## config.mk

```make
export PLATFORM = asap7
export DESIGN_NAME = urv_writeback_ahb
export DESIGN_NICKNAME = d
export VERILOG_FILES = /design/src/rtl/urv_writeback_ahb.sv
export SDC_FILE = /design/constraint.sdc
export NUM_CORES = 1
export LEC_CHECK = 0
export BUFFER_PORTS_ARGS = -buffer_cell BUFx2_ASAP7_75t_R
export CAP_MARGIN = 20
export CORE_ASPECT_RATIO = 1.4
export CORE_MARGIN = 2
export CORE_UTILIZATION = 45
export CORNER = BC
export DETAILED_ROUTE_END_ITERATION = 8
export GPL_ROUTABILITY_DRIVEN = 0
export PLACE_DENSITY_LB_ADDON = 0.05
export SYNTH_ARGS = -nofsm -noshare
export SYNTH_HDL_FRONTEND = slang
export SYNTH_SLANG_ARGS = --single-unit
```

## constraint.sdc

```tcl
# times in ps, capacitances in fF
create_clock -name clk_i -period 230 [get_ports clk_i]
set_input_delay 34.5 -clock clk_i [delete_from_list [all_inputs] [get_ports clk_i]]
set_output_delay 34.5 -clock clk_i [all_outputs]
set_load 10 [all_outputs]
```

## src/rtl/urv_writeback_ahb.sv

```systemverilog
// urv_writeback_ahb: writeback stage with AHB-Lite data-phase tracking.
// Selects the register-file write value, aligns load data, registers HWDATA,
// and tracks wait states, bus errors, timeouts and misaligned accesses.
module urv_writeback_ahb #(
  parameter int TIMEOUT     = 0,
  parameter int REG_LOAD    = 0,
  parameter int ALIGN_CHECK = 1
) (
  input  logic        clk_i,
  input  logic        rst_i,
  input  logic        w_stall_i,
  output logic        w_stall_req_o,
  input  logic [2:0]  x_fun_i,
  input  logic        x_load_i,
  input  logic        x_store_i,
  input  logic        x_valid_i,
  input  logic [31:0] x_dm_addr_i,
  input  logic [4:0]  x_rd_i,
  input  logic [31:0] x_rd_value_i,
  input  logic [31:0] x_shifter_rd_value_i,
  input  logic [31:0] x_multiply_rd_value_i,
  input  logic [2:0]  x_rd_source_i,
  input  logic        x_rd_write_i,
  input  logic [31:0] x_HWDATA,
  input  logic [31:0] HRDATA,
  input  logic        HREADY,
  input  logic        HRESP,
  input  logic        HWRITE,
  output logic [31:0] HWDATA,
  output logic [31:0] rf_rd_value_o,
  output logic [4:0]  rf_rd_o,
  output logic        rf_rd_write_o,
  output logic        w_fault_o,
  output logic [1:0]  w_fault_cause_o,
  output logic [31:0] w_fault_addr_o
);

  // A zero TIMEOUT still needs a one-bit counter so the declarations stay legal.
  localparam int CW = (TIMEOUT > 0) ? $clog2(TIMEOUT + 1) : 1;
  localparam logic [CW-1:0] CNT_LAST = CW'((TIMEOUT > 0) ? TIMEOUT - 1 : 0);
  localparam logic [CW-1:0] CNT_MAX  = CW'(TIMEOUT);
  localparam bit TIMEOUT_EN  = (TIMEOUT > 0);
  localparam bit REG_LOAD_EN = (REG_LOAD != 0);
  localparam bit ALIGN_EN    = (ALIGN_CHECK != 0);

  localparam logic [2:0] LDST_B  = 3'b000;
  localparam logic [2:0] LDST_H  = 3'b001;
  localparam logic [2:0] LDST_L  = 3'b010;
  localparam logic [2:0] LDST_BU = 3'b100;
  localparam logic [2:0] LDST_HU = 3'b101;

  localparam logic [2:0] RD_SOURCE_SHIFTER  = 3'b001;
  localparam logic [2:0] RD_SOURCE_MULTIPLY = 3'b010;

  typedef enum logic [1:0] {
    S_IDLE,
    S_WAIT,
    S_ERR,
    S_LDWB
  } state_t;

  state_t        state;
  state_t        state_next;
  logic [CW-1:0] wait_cnt;
  logic [31:0]   load_reg;
  logic [31:0]   load_aligned;
  logic [31:0]   load_value;
  logic [7:0]    load_byte;
  logic [15:0]   load_half;
  logic          misaligned;
  logic          mem;
  logic          done;
  logic          discard;
  logic          good_done;
  logic          go_ldwb;
  logic          load_wb_now;
  logic          mis_fault;
  logic          bus_err;
  logic          timeout_hit;
  logic          wr;

  assign rf_rd_o = x_rd_i;

  // Extract and extend the addressed lane of HRDATA, and flag misaligned sizes.
  always_comb begin
    load_aligned = HRDATA;
    load_byte    = 8'h00;
    misaligned   = 1'b0;
    case (x_dm_addr_i[1:0])
      2'b00:   load_byte = HRDATA[7:0];
      2'b01:   load_byte = HRDATA[15:8];
      2'b10:   load_byte = HRDATA[23:16];
      default: load_byte = HRDATA[31:24];
    endcase
    load_half = x_dm_addr_i[1] ? HRDATA[31:16] : HRDATA[15:0];
    case (x_fun_i)
      LDST_B:  load_aligned = {{24{load_byte[7]}}, load_byte};
      LDST_BU: load_aligned = {24'h000000, load_byte};
      LDST_H:  load_aligned = {{16{load_half[15]}}, load_half};
      LDST_HU: load_aligned = {16'h0000, load_half};
      default: load_aligned = HRDATA;
    endcase
    if (ALIGN_EN) begin
      case (x_fun_i)
        LDST_H, LDST_HU: misaligned = x_dm_addr_i[0];
        LDST_L:          misaligned = |x_dm_addr_i[1:0];
        default:         misaligned = 1'b0;
      endcase
    end
  end

  // Data-phase next state, stall request, fault triggers and writeback select.
  always_comb begin
    mem         = x_valid_i & (x_load_i | x_store_i);
    discard     = TIMEOUT_EN && (state == S_WAIT) && (wait_cnt == CNT_MAX);
    done        = 1'b0;
    bus_err     = 1'b0;
    timeout_hit = 1'b0;
    state_next  = state;
    case (state)
      S_IDLE: begin
        if (mem) begin
          if (HREADY)     done       = 1'b1;
          else if (HRESP) state_next = S_ERR;
          else            state_next = S_WAIT;
        end
      end
      S_WAIT: begin
        if (HREADY && !HRESP) begin
          done = 1'b1;
        end else if (HREADY && HRESP) begin
          bus_err    = 1'b1;
          state_next = S_IDLE;
        end else if (HRESP) begin
          state_next = S_ERR;
        end else begin
          timeout_hit = TIMEOUT_EN && (wait_cnt == CNT_LAST);
        end
      end
      S_ERR: begin
        if (HREADY && HRESP) begin
          bus_err    = 1'b1;
          state_next = S_IDLE;
        end
      end
      S_LDWB:  state_next = S_IDLE;
      default: state_next = S_IDLE;
    endcase

    // Timed-out transfers finish on the bus but leave no trace in the core.
    good_done   = done & ~discard;
    go_ldwb     = REG_LOAD_EN && good_done && x_load_i && !misaligned;
    load_wb_now = !REG_LOAD_EN && good_done && x_load_i && !misaligned;
    mis_fault   = good_done & misaligned;
    if (done) state_next = go_ldwb ? S_LDWB : S_IDLE;

    case (state)
      S_IDLE:  w_stall_req_o = mem & (~HREADY | go_ldwb);
      S_WAIT:  w_stall_req_o = ~done | go_ldwb;
      S_ERR:   w_stall_req_o = 1'b1;
      default: w_stall_req_o = 1'b0;
    endcase

    if (state == S_LDWB)              wr = x_valid_i;
    else if (state != S_IDLE || mem)  wr = load_wb_now & x_valid_i;
    else                              wr = x_rd_write_i & x_valid_i;
    rf_rd_write_o = wr & ~w_stall_i;

    load_value = REG_LOAD_EN ? load_reg : load_aligned;
    if (x_load_i || state == S_LDWB)               rf_rd_value_o = load_value;
    else if (x_rd_source_i == RD_SOURCE_SHIFTER)   rf_rd_value_o = x_shifter_rd_value_i;
    else if (x_rd_source_i == RD_SOURCE_MULTIPLY)  rf_rd_value_o = x_multiply_rd_value_i;
    else                                           rf_rd_value_o = x_rd_value_i;
  end

  // State register and saturating wait counter, cleared whenever not waiting.
  always_ff @(posedge clk_i or negedge rst_i) begin
    if (!rst_i) begin
      state    <= S_IDLE;
      wait_cnt <= '0;
    end else begin
      state <= state_next;
      if (state == S_WAIT) begin
        if (wait_cnt != CNT_MAX) wait_cnt <= wait_cnt + CW'(1);
      end else begin
        wait_cnt <= '0;
      end
    end
  end

  // Write data follows the address phase of a write accepted by the bus.
  always_ff @(posedge clk_i or negedge rst_i) begin
    if (!rst_i)                HWDATA <= 32'h0;
    else if (HWRITE && HREADY) HWDATA <= x_HWDATA;
  end

  // Hold the aligned load value for the deferred writeback cycle.
  always_ff @(posedge clk_i or negedge rst_i) begin
    if (!rst_i)       load_reg <= 32'h0;
    else if (go_ldwb) load_reg <= load_aligned;
  end

  // One-cycle fault pulse; cause and address only change when a fault fires.
  always_ff @(posedge clk_i or negedge rst_i) begin
    if (!rst_i) begin
      w_fault_o       <= 1'b0;
      w_fault_cause_o <= 2'b00;
      w_fault_addr_o  <= 32'h0;
    end else begin
      w_fault_o <= bus_err | timeout_hit | mis_fault;
      if (bus_err) begin
        w_fault_cause_o <= 2'b01;
        w_fault_addr_o  <= x_dm_addr_i;
      end else if (timeout_hit) begin
        w_fault_cause_o <= 2'b10;
        w_fault_addr_o  <= x_dm_addr_i;
      end else if (mis_fault) begin
        w_fault_cause_o <= 2'b11;
        w_fault_addr_o  <= x_dm_addr_i;
      end
    end
  end

endmodule

```

## asap7_excerpts/config.mk

```make
# Some lines of asap7/config.mk
# A value set with ?= is a default, which the design's own settings replace.
export DONT_USE_CELLS          = *x1p*_ASAP7* *xp*_ASAP7*
export DONT_USE_CELLS          += SDF* ICG*
export IO_PLACER_H             ?= M4
export IO_PLACER_V             ?= M5
export PLACE_DENSITY ?= 0.60
export MIN_ROUTING_LAYER       ?= M2
export MIN_CLK_ROUTING_LAYER   ?= M4
export MAX_ROUTING_LAYER       ?= M7
```

## asap7_excerpts/tech.lef

```lef
# Some lines of asap7/lef/asap7_tech_1x_201209.lef
LAYER M2
  TYPE ROUTING ;
  DIRECTION HORIZONTAL ;
  WIDTH 0.018 ;
  PITCH 0.045 0.036 ;
END M2
LAYER M3
  TYPE ROUTING ;
  DIRECTION VERTICAL ;
  PITCH 0.036 ;
  WIDTH 0.018 ;
END M3
LAYER M4
  TYPE ROUTING ;
  DIRECTION HORIZONTAL ;
  PITCH 0.048 ;
  WIDTH 0.024 ;
END M4
LAYER M5
  TYPE ROUTING ;
  DIRECTION VERTICAL ;
  PITCH 0.048 ;
  WIDTH 0.024 ;
END M5
LAYER M6
  TYPE ROUTING ;
  DIRECTION HORIZONTAL ;
  PITCH 0.064 ;
  WIDTH 0.032 ;
END M6
LAYER M7
  TYPE ROUTING ;
  DIRECTION VERTICAL ;
  PITCH 0.064 ;
  WIDTH 0.032 ;
  TYPE ROUTING ;
  DIRECTION VERTICAL ;
END M7
# Some lines of asap7/lef/asap7sc7p5t_28_R_1x_220121a.lef
SITE asap7sc7p5t
  CLASS CORE ;
  SIZE 0.054 BY 0.270 ;
END asap7sc7p5t
```

## asap7_excerpts/setRC.tcl

```tcl
# Some lines of asap7/setRC.tcl
# Resistance in kohm and capacitance in fF, per um of wire. Final timing uses extracted values instead.
set_layer_rc -layer M2 -resistance 4.62311E-02 -capacitance 1.84542E-01
set_layer_rc -layer M3 -resistance 3.63251E-02 -capacitance 1.53955E-01
set_layer_rc -layer M4 -resistance 2.03083E-02 -capacitance 1.89434E-01
set_layer_rc -layer M5 -resistance 1.93005E-02 -capacitance 1.71593E-01
set_layer_rc -layer M6 -resistance 1.18619E-02 -capacitance 1.76146E-01
set_layer_rc -layer M7 -resistance 1.25311E-02 -capacitance 1.47030E-01
set_wire_rc -signal -resistance 3.23151E-02 -capacitance 1.73323E-01
set_wire_rc -clock -resistance 5.13971E-02 -capacitance 1.44549E-01
```

## asap7_excerpts/cells.lib

```liberty
/* Excerpt of the cell library that the flow read, with its values unchanged. It holds, for a
   selection of cell families, the type with the most total area after synthesis. It also covers
   part of the worst setup path after synthesis. Delay tables are given for some arcs of that path,
   cut to the rows and columns near its slews and loads. Where several tables fit an arc's edges,
   the slowest sets its delay; tables that set no delay on this path are left out. Further tables
   are examples, with their first few index points only. All files have the units and conditions of
   the first. Other cells, attributes and tables are omitted. */
/* asap7/lib/NLDM/asap7sc7p5t_AO_RVT_FF_nldm_211120.lib.gz */
library (asap7sc7p5t_AO_RVT_FF_nldm_211120) {
  delay_model : table_lookup;
  capacitive_load_unit (1,ff);
  leakage_power_unit : "1pW";
  time_unit : "1ps";
  voltage_unit : "1V";
  nom_temperature : 0;
  nom_voltage : 0.77;
  operating_conditions (PVT_0P77V_0C) {
    process : 1;
    temperature : 0;
    voltage : 0.77;
  }
  lu_table_template (delay_template_7x7_x1) {
    variable_1 : input_net_transition;
    variable_2 : total_output_net_capacitance;
  }
  cell (AO21x1_ASAP7_75t_R) {
    area : 0.08748;
    leakage_power () {
      value : 82.0151;
    }
    pin (Y) {
      direction : output;
      function : "(A1 * A2) + (B)";
      max_capacitance : 46.08;
      timing () {
        related_pin : "B";
        timing_sense : positive_unate;
        timing_type : combinational;
        when : "(!A1 * A2)";
        cell_fall (delay_template_7x7_x1) {
          index_1 ("5, 10");
          index_2 ("5.76, 11.52");
          values ( \
            "27.8794, 41.2786", \
            "28.9953, 42.4014" \
          );
        }
      }
    }
    pin (A1) {
      direction : input;
      capacitance : 0.620008;
    }
    pin (A2) {
      direction : input;
      capacitance : 0.634173;
    }
    pin (B) {
      direction : input;
      capacitance : 0.634463;
    }
  }
}
/* asap7/lib/NLDM/asap7sc7p5t_INVBUF_RVT_FF_nldm_220122.lib.gz */
library (asap7sc7p5t_INVBUF_RVT_FF_nldm_211120) {
  lu_table_template (delay_template_7x7_x1) {
    variable_1 : input_net_transition;
    variable_2 : total_output_net_capacitance;
  }
  cell (BUFx2_ASAP7_75t_R) {
    area : 0.0729;
    pin (Y) {
      direction : output;
      function : "A";
      max_capacitance : 92.16;
      timing () {
        related_pin : "A";
        timing_sense : positive_unate;
        timing_type : combinational;
        cell_fall (delay_template_7x7_x1) {
          index_1 ("10, 20");
          index_2 ("5.76, 11.52");
          values ( \
            "21.0313, 27.9712", \
            "24.1683, 31.066" \
          );
        }
      }
    }
    pin (A) {
      direction : input;
      capacitance : 0.577042;
    }
  }
}
/* asap7/lib/NLDM/asap7sc7p5t_OA_RVT_FF_nldm_211120.lib.gz */
library (asap7sc7p5t_OA_RVT_FF_nldm_211120) {
  lu_table_template (delay_template_7x7_x1) {
    variable_1 : input_net_transition;
    variable_2 : total_output_net_capacitance;
  }
  cell (OA211x2_ASAP7_75t_R) {
    area : 0.11664;
    pin (Y) {
      direction : output;
      function : "(A1 * B * C) + (A2 * B * C)";
      max_capacitance : 92.16;
      timing () {
        related_pin : "C";
        timing_sense : positive_unate;
        timing_type : combinational;
        when : "(A1 * A2 * B)";
        cell_fall (delay_template_7x7_x1) {
          index_1 ("10, 20, 40");
          index_2 ("1.44, 2.88");
          values ( \
            "28.6706, 31.5883", \
            "31.9513, 34.8739", \
            "39.046, 41.9706" \
          );
        }
      }
    }
    pin (A1) {
      direction : input;
      capacitance : 0.541166;
    }
    pin (A2) {
      direction : input;
      capacitance : 0.570419;
    }
    pin (B) {
      direction : input;
      capacitance : 0.437017;
    }
    pin (C) {
      direction : input;
      capacitance : 0.447261;
    }
  }
  cell (OA21x2_ASAP7_75t_R) {
    area : 0.10206;
    leakage_power () {
      value : 118.393;
    }
    pin (Y) {
      direction : output;
      function : "(A1 * B) + (A2 * B)";
      max_capacitance : 92.16;
    }
    pin (A1) {
      direction : input;
      capacitance : 0.618357;
    }
    pin (A2) {
      direction : input;
      capacitance : 0.64849;
    }
    pin (B) {
      direction : input;
      capacitance : 0.636321;
    }
  }
}
/* asap7/lib/NLDM/asap7sc7p5t_SIMPLE_RVT_FF_nldm_211120.lib.gz */
library (asap7sc7p5t_SIMPLE_RVT_FF_nldm_250407) {
  lu_table_template (delay_template_7x7) {
    variable_1 : input_net_transition;
    variable_2 : total_output_net_capacitance;
  }
  cell (NOR2x1_ASAP7_75t_R) {
    area : 0.08748;
    pin (Y) {
      direction : output;
      function : "(!A * !B)";
      max_capacitance : 46.08;
      timing () {
        related_pin : "A";
        timing_sense : negative_unate;
        timing_type : combinational;
        cell_rise (delay_template_7x7) {
          index_1 ("10, 20, 40");
          index_2 ("1.44, 2.88, 5.76, 11.52");
          values ( \
            "10.0696, 13.8263, 21.2394, 35.9857", \
            "12.0373, 16.2116, 23.694, 38.4751", \
            "14.7139, 19.708, 28.227, 43.2802" \
          );
        }
      }
      timing () {
        related_pin : "B";
        timing_sense : negative_unate;
        timing_type : combinational;
        cell_fall (delay_template_7x7) {
          index_1 ("20, 40, 80");
          index_2 ("1.44, 2.88");
          values ( \
            "11.4265, 15.6103", \
            "14.5169, 20.0074", \
            "18.6409, 25.8586" \
          );
        }
      }
    }
    pin (A) {
      direction : input;
      capacitance : 1.08944;
    }
    pin (B) {
      direction : input;
      capacitance : 1.10419;
    }
  }
}
/* asap7/lib/NLDM/asap7sc7p5t_SEQ_RVT_FF_nldm_220123.lib */
library (asap7sc7p5t_SEQ_RVT_FF_nldm_220123) {
  lu_table_template (delay_template_7x7) {
    variable_1 : input_net_transition;
    variable_2 : total_output_net_capacitance;
  }
  power_lut_template (passive_power_template_7x1) {
    variable_1 : input_transition_time;
  }
  cell (DFFASRHQNx1_ASAP7_75t_R) {
    area : 0.37908;
    leakage_power () {
      value : 190.671;
    }
    pin (QN) {
      direction : output;
      function : "IQN";
      max_capacitance : 46.08;
      timing () {
        related_pin : "CLK";
        timing_sense : non_unate;
        timing_type : rising_edge;
        cell_fall (delay_template_7x7) {
          index_1 ("5, 10");
          index_2 ("0.72, 1.44");
          values ( \
            "36.5224, 40.4407", \
            "38.0546, 41.9779" \
          );
        }
      }
    }
    pin (CLK) {
      direction : input;
      capacitance : 0.503152;
      internal_power () {
        when : "(!D * !RESETN * !SETN * !QN)";
        rise_power (passive_power_template_7x1) {
          index_1 ("5, 10, 20");
          values ( \
            "0.3345, 0.32966, 0.324972" \
          );
        }
      }
    }
    pin (D) {
      direction : input;
      capacitance : 0.623429;
    }
    pin (RESETN) {
      direction : input;
      capacitance : 0.802909;
    }
    pin (SETN) {
      direction : input;
      capacitance : 1.16446;
    }
    ff (IQN,IQNN) {
      clear : "!SETN";
      clocked_on : "CLK";
      next_state : "!D";
      preset : "!RESETN";
    }
  }
}
```

### Word-level counts from Yosys, hierarchy flattened

Cells that the tools add are included.

* input port bits: 213
* output and inout bits: 106
* bits in registers: 69
* word-level logic and storage cells: 79

* bitwise logic cells: 11
* reduce and logical (&&, ||, !) cells: 17
* mux-type cells: 30
* eq/ne operators: 16

Operators with widths (number)
* $mux 32: 5
* $pmux 32 s4: 1
* $pmux 8 s3: 1
* $mux 2: 10
* $mux 16: 1
* $ne 3x3->1 const B: 4
* $pmux 2 s4: 1
* $mux 1: 7
* $and 1x1->1: 6
* $eq 2x2->1 const B: 3
* $eq 3x1->1 const B: 2
* $eq 3x2->1 const B: 2
* $eq 3x3->1 const B: 2
* $pmux 1 s2: 3
* $logic_and 1x1->1: 5
* $reduce_and 5->1: 1
* $eq 2x1->1 const B: 2
* $logic_not 2->1: 2
* $ne 4x4->1 const B: 1
* $reduce_bool 2->1: 2
* $reduce_or 2->1: 2
* $logic_not 3->1: 1
* $not 1->1: 3
* $pmux 1 s3: 1
* other kinds (3): 6

### Depth between registers and ports, before layout

* depth in word-level cells: 10
* depth in mapped cells: 8
* depth with buffers taken out: 5

### Worst setup path after synthesis

OpenSTA, ideal clock, no wires.

* path kind: reg-to-output
* start: reg state[1]
* end: out rf_rd_value_o[2]
* data arrival time: 185.1 ps
* buffers on the path: 2
* cell stages (with the launch flop): 7
* setup slack: 10.4 ps
* required time: 195.5 ps
* cell sequence: DFFASRHQNx1 BUFx2 NOR2x1 NOR2x1 BUFx2 OA211x2 AO21x1

* word-level cells in the longest chain between the ends: 3

Ends and longest elaborated chain
* start, declared: line 62 `state_t state;`
* start signal, assigned: line 182 `state <= state_next;`
* $eq 2x2->1: line 170 `if (x_load_i || state == S_LDWB) rf_rd_value_o = load_value;`
* $logic_or 1x1->1: line 170
* $mux 32: line 170
* end, declared: line 30 `output logic [31:0] rf_rd_value_o,`

Every way passes these cells.

### Worst setup path in the final report

* start: reg state[1]
* end: out rf_rd_value_o[3]

The elaborated chain is that of the path after synthesis.

### The excerpt's cells in the synthesized netlist

Instances and area
* DFFASRHQNx1: number 69, total area 26.157 um^2
* OA21x2: number 54, total area 5.511 um^2
* AO21x1: number 54, total area 4.724 um^2
* NOR2x1: number 40, total area 3.499 um^2
* BUFx2: number 40, total area 2.916 um^2
* OA211x2: number 19, total area 2.216 um^2
* other types (27): number 352, total area 32.353 um^2
* all cells: number 628, total area 77.376 um^2

### Cell delays on the worst setup path before layout

OpenSTA, ideal clock, no wires.

* path kind: reg-to-output
* clock arrival at the launching flip-flop: 0.0 ps

Arc by arc
* DFFASRHQNx1: timing arc CLK->QN, edge in and out rise->fall, input transition 0.0 ps, fanout 1, output load 0.58 fF, cell delay 34.2 ps, output arrival 34.2 ps
* BUFx2: timing arc A->Y, edge in and out fall->fall, input transition 13.4 ps, fanout 8, output load 6.51 fF, cell delay 23.0 ps, output arrival 57.2 ps
* NOR2x1: timing arc A->Y, edge in and out fall->rise, input transition 19.1 ps, fanout 4, output load 3.57 fF, cell delay 17.8 ps, output arrival 75.0 ps
* NOR2x1: timing arc B->Y, edge in and out rise->fall, input transition 24.9 ps, fanout 4, output load 2.24 fF, cell delay 14.7 ps, output arrival 89.7 ps
* BUFx2: timing arc A->Y, edge in and out fall->fall, input transition 17.1 ps, fanout 10, output load 7.75 fF, cell delay 25.6 ps, output arrival 115.4 ps
* OA211x2: timing arc C->Y, edge in and out fall->fall, input transition 22.2 ps, fanout 1, output load 0.63 fF, cell delay 31.1 ps, output arrival 146.4 ps
* AO21x1: timing arc B->Y, edge in and out fall->fall, input transition 9.2 ps, fanout 1, output load 10.00 fF, cell delay 38.7 ps, output arrival 185.1 ps

* data arrival time: 185.1 ps
* required time: 195.5 ps
* setup slack: 10.4 ps

==> impl_metrics.toml <==
[logic_synthesis]
synth_area_per_cell_um2 = 0.1232
synth.area.top_cells = "DFFASRHQNx1 34%, OA21x2 7.1%, AO21x1 6.1%"
synth_cell_type_count = 33
synth_top_area_share_pct = 33.80
async_flop_share_pct = 100.0
ys_seq_area_share_pct = 33.80
yosys_register_bits = 69
synthCells = 628
netlist_area_um2 = 77.38
synth_ff_type = "DFFASRHQNx1"
yosys_warnings = 1
synth_area_leader_cell = "DFFASRHQNx1"

[placed_design]
dpl.hpwl_um = 2255
post-place-ws_ps = -18.26
dp_cells = 1106
placed_area_um2 = 106.0
io_buffers = 308

[sta]
finalHoldViolCount = 0
period_share_pct = 108.3
whs_ps = 3.128
finalSetupViolCount = 33
clock.fmax_ghz = 4.015
tightest_slew_ps = 99.51
period_minus_slack_ps = 249.1
maxSlewViolCount = 0
rsz0062_at_grt = "yes"
setup_ws_ps = -19.08
skew_ps = 2.370
max-slew-margin-rel_pct = 68.90

[clocking]
clk_latency_ps = 46
tritoncts = "built"
clock-root-buffer = "BUFx4"
cts_max_level = 3
clkTransAtPathRegs_ps = 17
cts_made_buffers = 9
clockBufferDepth = 2
cts_sinks = 69

[final_layout]
final_cell_mix = "337 x BUFx2, 76 x INVx1, 69 x DFFASRHQNx1, 69 x TIEHIx1"
fin_area_um2 = 115.7
area_growth_pct = 49.54
final_nets = 1285
instances_no_fill = 1189
antenna_cells = 0
layout_commonest_cell = "BUFx2"
drive_above_1_share_pct = 58.77
fin_util_pct = 69.47

[die]
die_y_um = 19.52
io_pins = 319
dieArea_um2 = 294.3
die_w_um = 15.08
num_rows = 56
initial_core_util_pct = 46.45
core-area_um2 = 166.6

[setup_path]
reg2reg_from = "state[1]$_DFFE_PN0P_"
path_class = "reg2out"
critPathLaunch = "state[1]$_DFFE_PN0P_"
worstSetupStartpointType = "flop"
arrival_ps = 215
critical_path_peak_fanout = 8
critPathRequiredTime_ps = 196
endpoint_kind = "primary output"

[routing]
viasPerCell = 6.555
dr.pass1.iters = 4
drc = 0
drt-initial-drc-count = 258
vias = 7794
routedWlPerCell_um = 2.300
totalWireLength_um = 2735
detail-route-antenna-nets = 0

[run_status]
failed_checks = "negative setup slack"
status = "finished, violations left"

[global_routing]
grt_pass1_vias = 7698
grt_overflow = 0
grt_first_pass_wirelength_um = 4048
grt_usage_pct = 10.72
grt_max_degree = 30

[power_and_ir_drop]
leakagePower_nw = 64.50
powerDensity_mw_per_mm2 = 19150
max-vdd-ir-drop_mv = 9.475

[worst_hold_path]
min_path_type = "in2reg"
min_from = "x_dm_addr_i[10]"

[job]
cap_viol_max_count = 0
[per-layer routing]
layer,track usage [%],vias to the layer above,wire length [um]
M1,-,3005,-
M2,17.53,3955,769
M3,21.15,627,1269
M4,7.050,195,410
M5,7.208,12,284
M6,0.08287,0,1
M7,0,-,0
[worst max-delay path, cell delays in order, from the launching register on]
cell,delay [ps]
DFFASRHQNx1,50
NOR2x1,15
NOR2x1,18
BUFx6f,19
OA211x2,27
AO21x1,18
BUFx6f,16
[state kept, by name, summed over array words and instances, names as in the netlist]
signal,count
w_fault_o,1
w_fault_cause_o,2
HWDATA,32
w_fault_addr_o,32
state,2
[logic make-up after synthesis]
family | share of synthesized area [%]
AO/OA/AOI/OAI | 31.20
XOR/XNOR | 0.2073
flip-flops | 33.80
AND/OR/NAND/NOR | 23.53
other | 0.05653
buffers and inverters | 11.19
[synth_stat cells (7+ instances only)]
cell	n
AND2x2	23
AND3x1	36
AND4x1	13
AO21x1	54
AO21x2	29
AO221x1	7
AO22x1	21
BUFx2	40
BUFx3	8
DFFASRHQNx1	69
INVx1	76
NOR2x1	40
OA211x2	19
OA21x2	54
OA22x2	24
OR2x2	34
OR3x1	20
OR4x1	25
[through the flow]
stage	power (mW)	TNS, ps
2_1_floorplan	1.510	0
3_3_place_gp	1.804	-342.6
3_5_place_dp	1.814	-417.5
4_1_cts	2.214	-593.2
5_1_grt	2.272	-708.8
6_report	2.216	-521.0
[what timing repair did]
action / CTS / global route
endpoints found under the hold margin: 48 / 19
pin swaps: 35 / 1
resized for setup: 107 / 4
hold buffers: 48 / 14
endpoints found under the setup margin: 33 / 34
gates cloned: 1 / 0
setup buffers: 3 / 1
[final timing paths]
check | to | slack (ps) | depth (start not counted)
max | rf_rd_value_o[3] | -19 | 6
min | w_fault_addr_o[10]$_DFFE_PN0P_ | 3 | 2
max reg2reg | w_fault_addr_o[6]$_DFFE_PN0P_ | 12 | 7
min reg2reg | w_fault_cause_o[0]$_DFFE_PN0P_ | 49 | 2
max in group asynchronous | HWDATA[9]$_DFFE_PN0P_ | 152 | 3
min in group asynchronous | w_fault_addr_o[14]$_DFFE_PN0P_ | 9 | 2
[power by group]
group / internal [mW] / switching, mW
sequential: 0.520 / 0.0449
clock: 0.168 / 0.168
combinational: 0.523 / 0.792
[cell type report]
class                           count  area (um^2)
Clock buffer                       12        1.458
Tap cell                          112        3.266
Timing Repair Buffer              423        35.02
Inverter                           80        3.587
Sequential cell                    69        26.16
Clock inverter                      4       0.3499
Multi-Input combinational cell    420        42.85
Tie cell                           69        3.018
Fill cell                         943        50.86
Power figures use the tool's default switching activity.
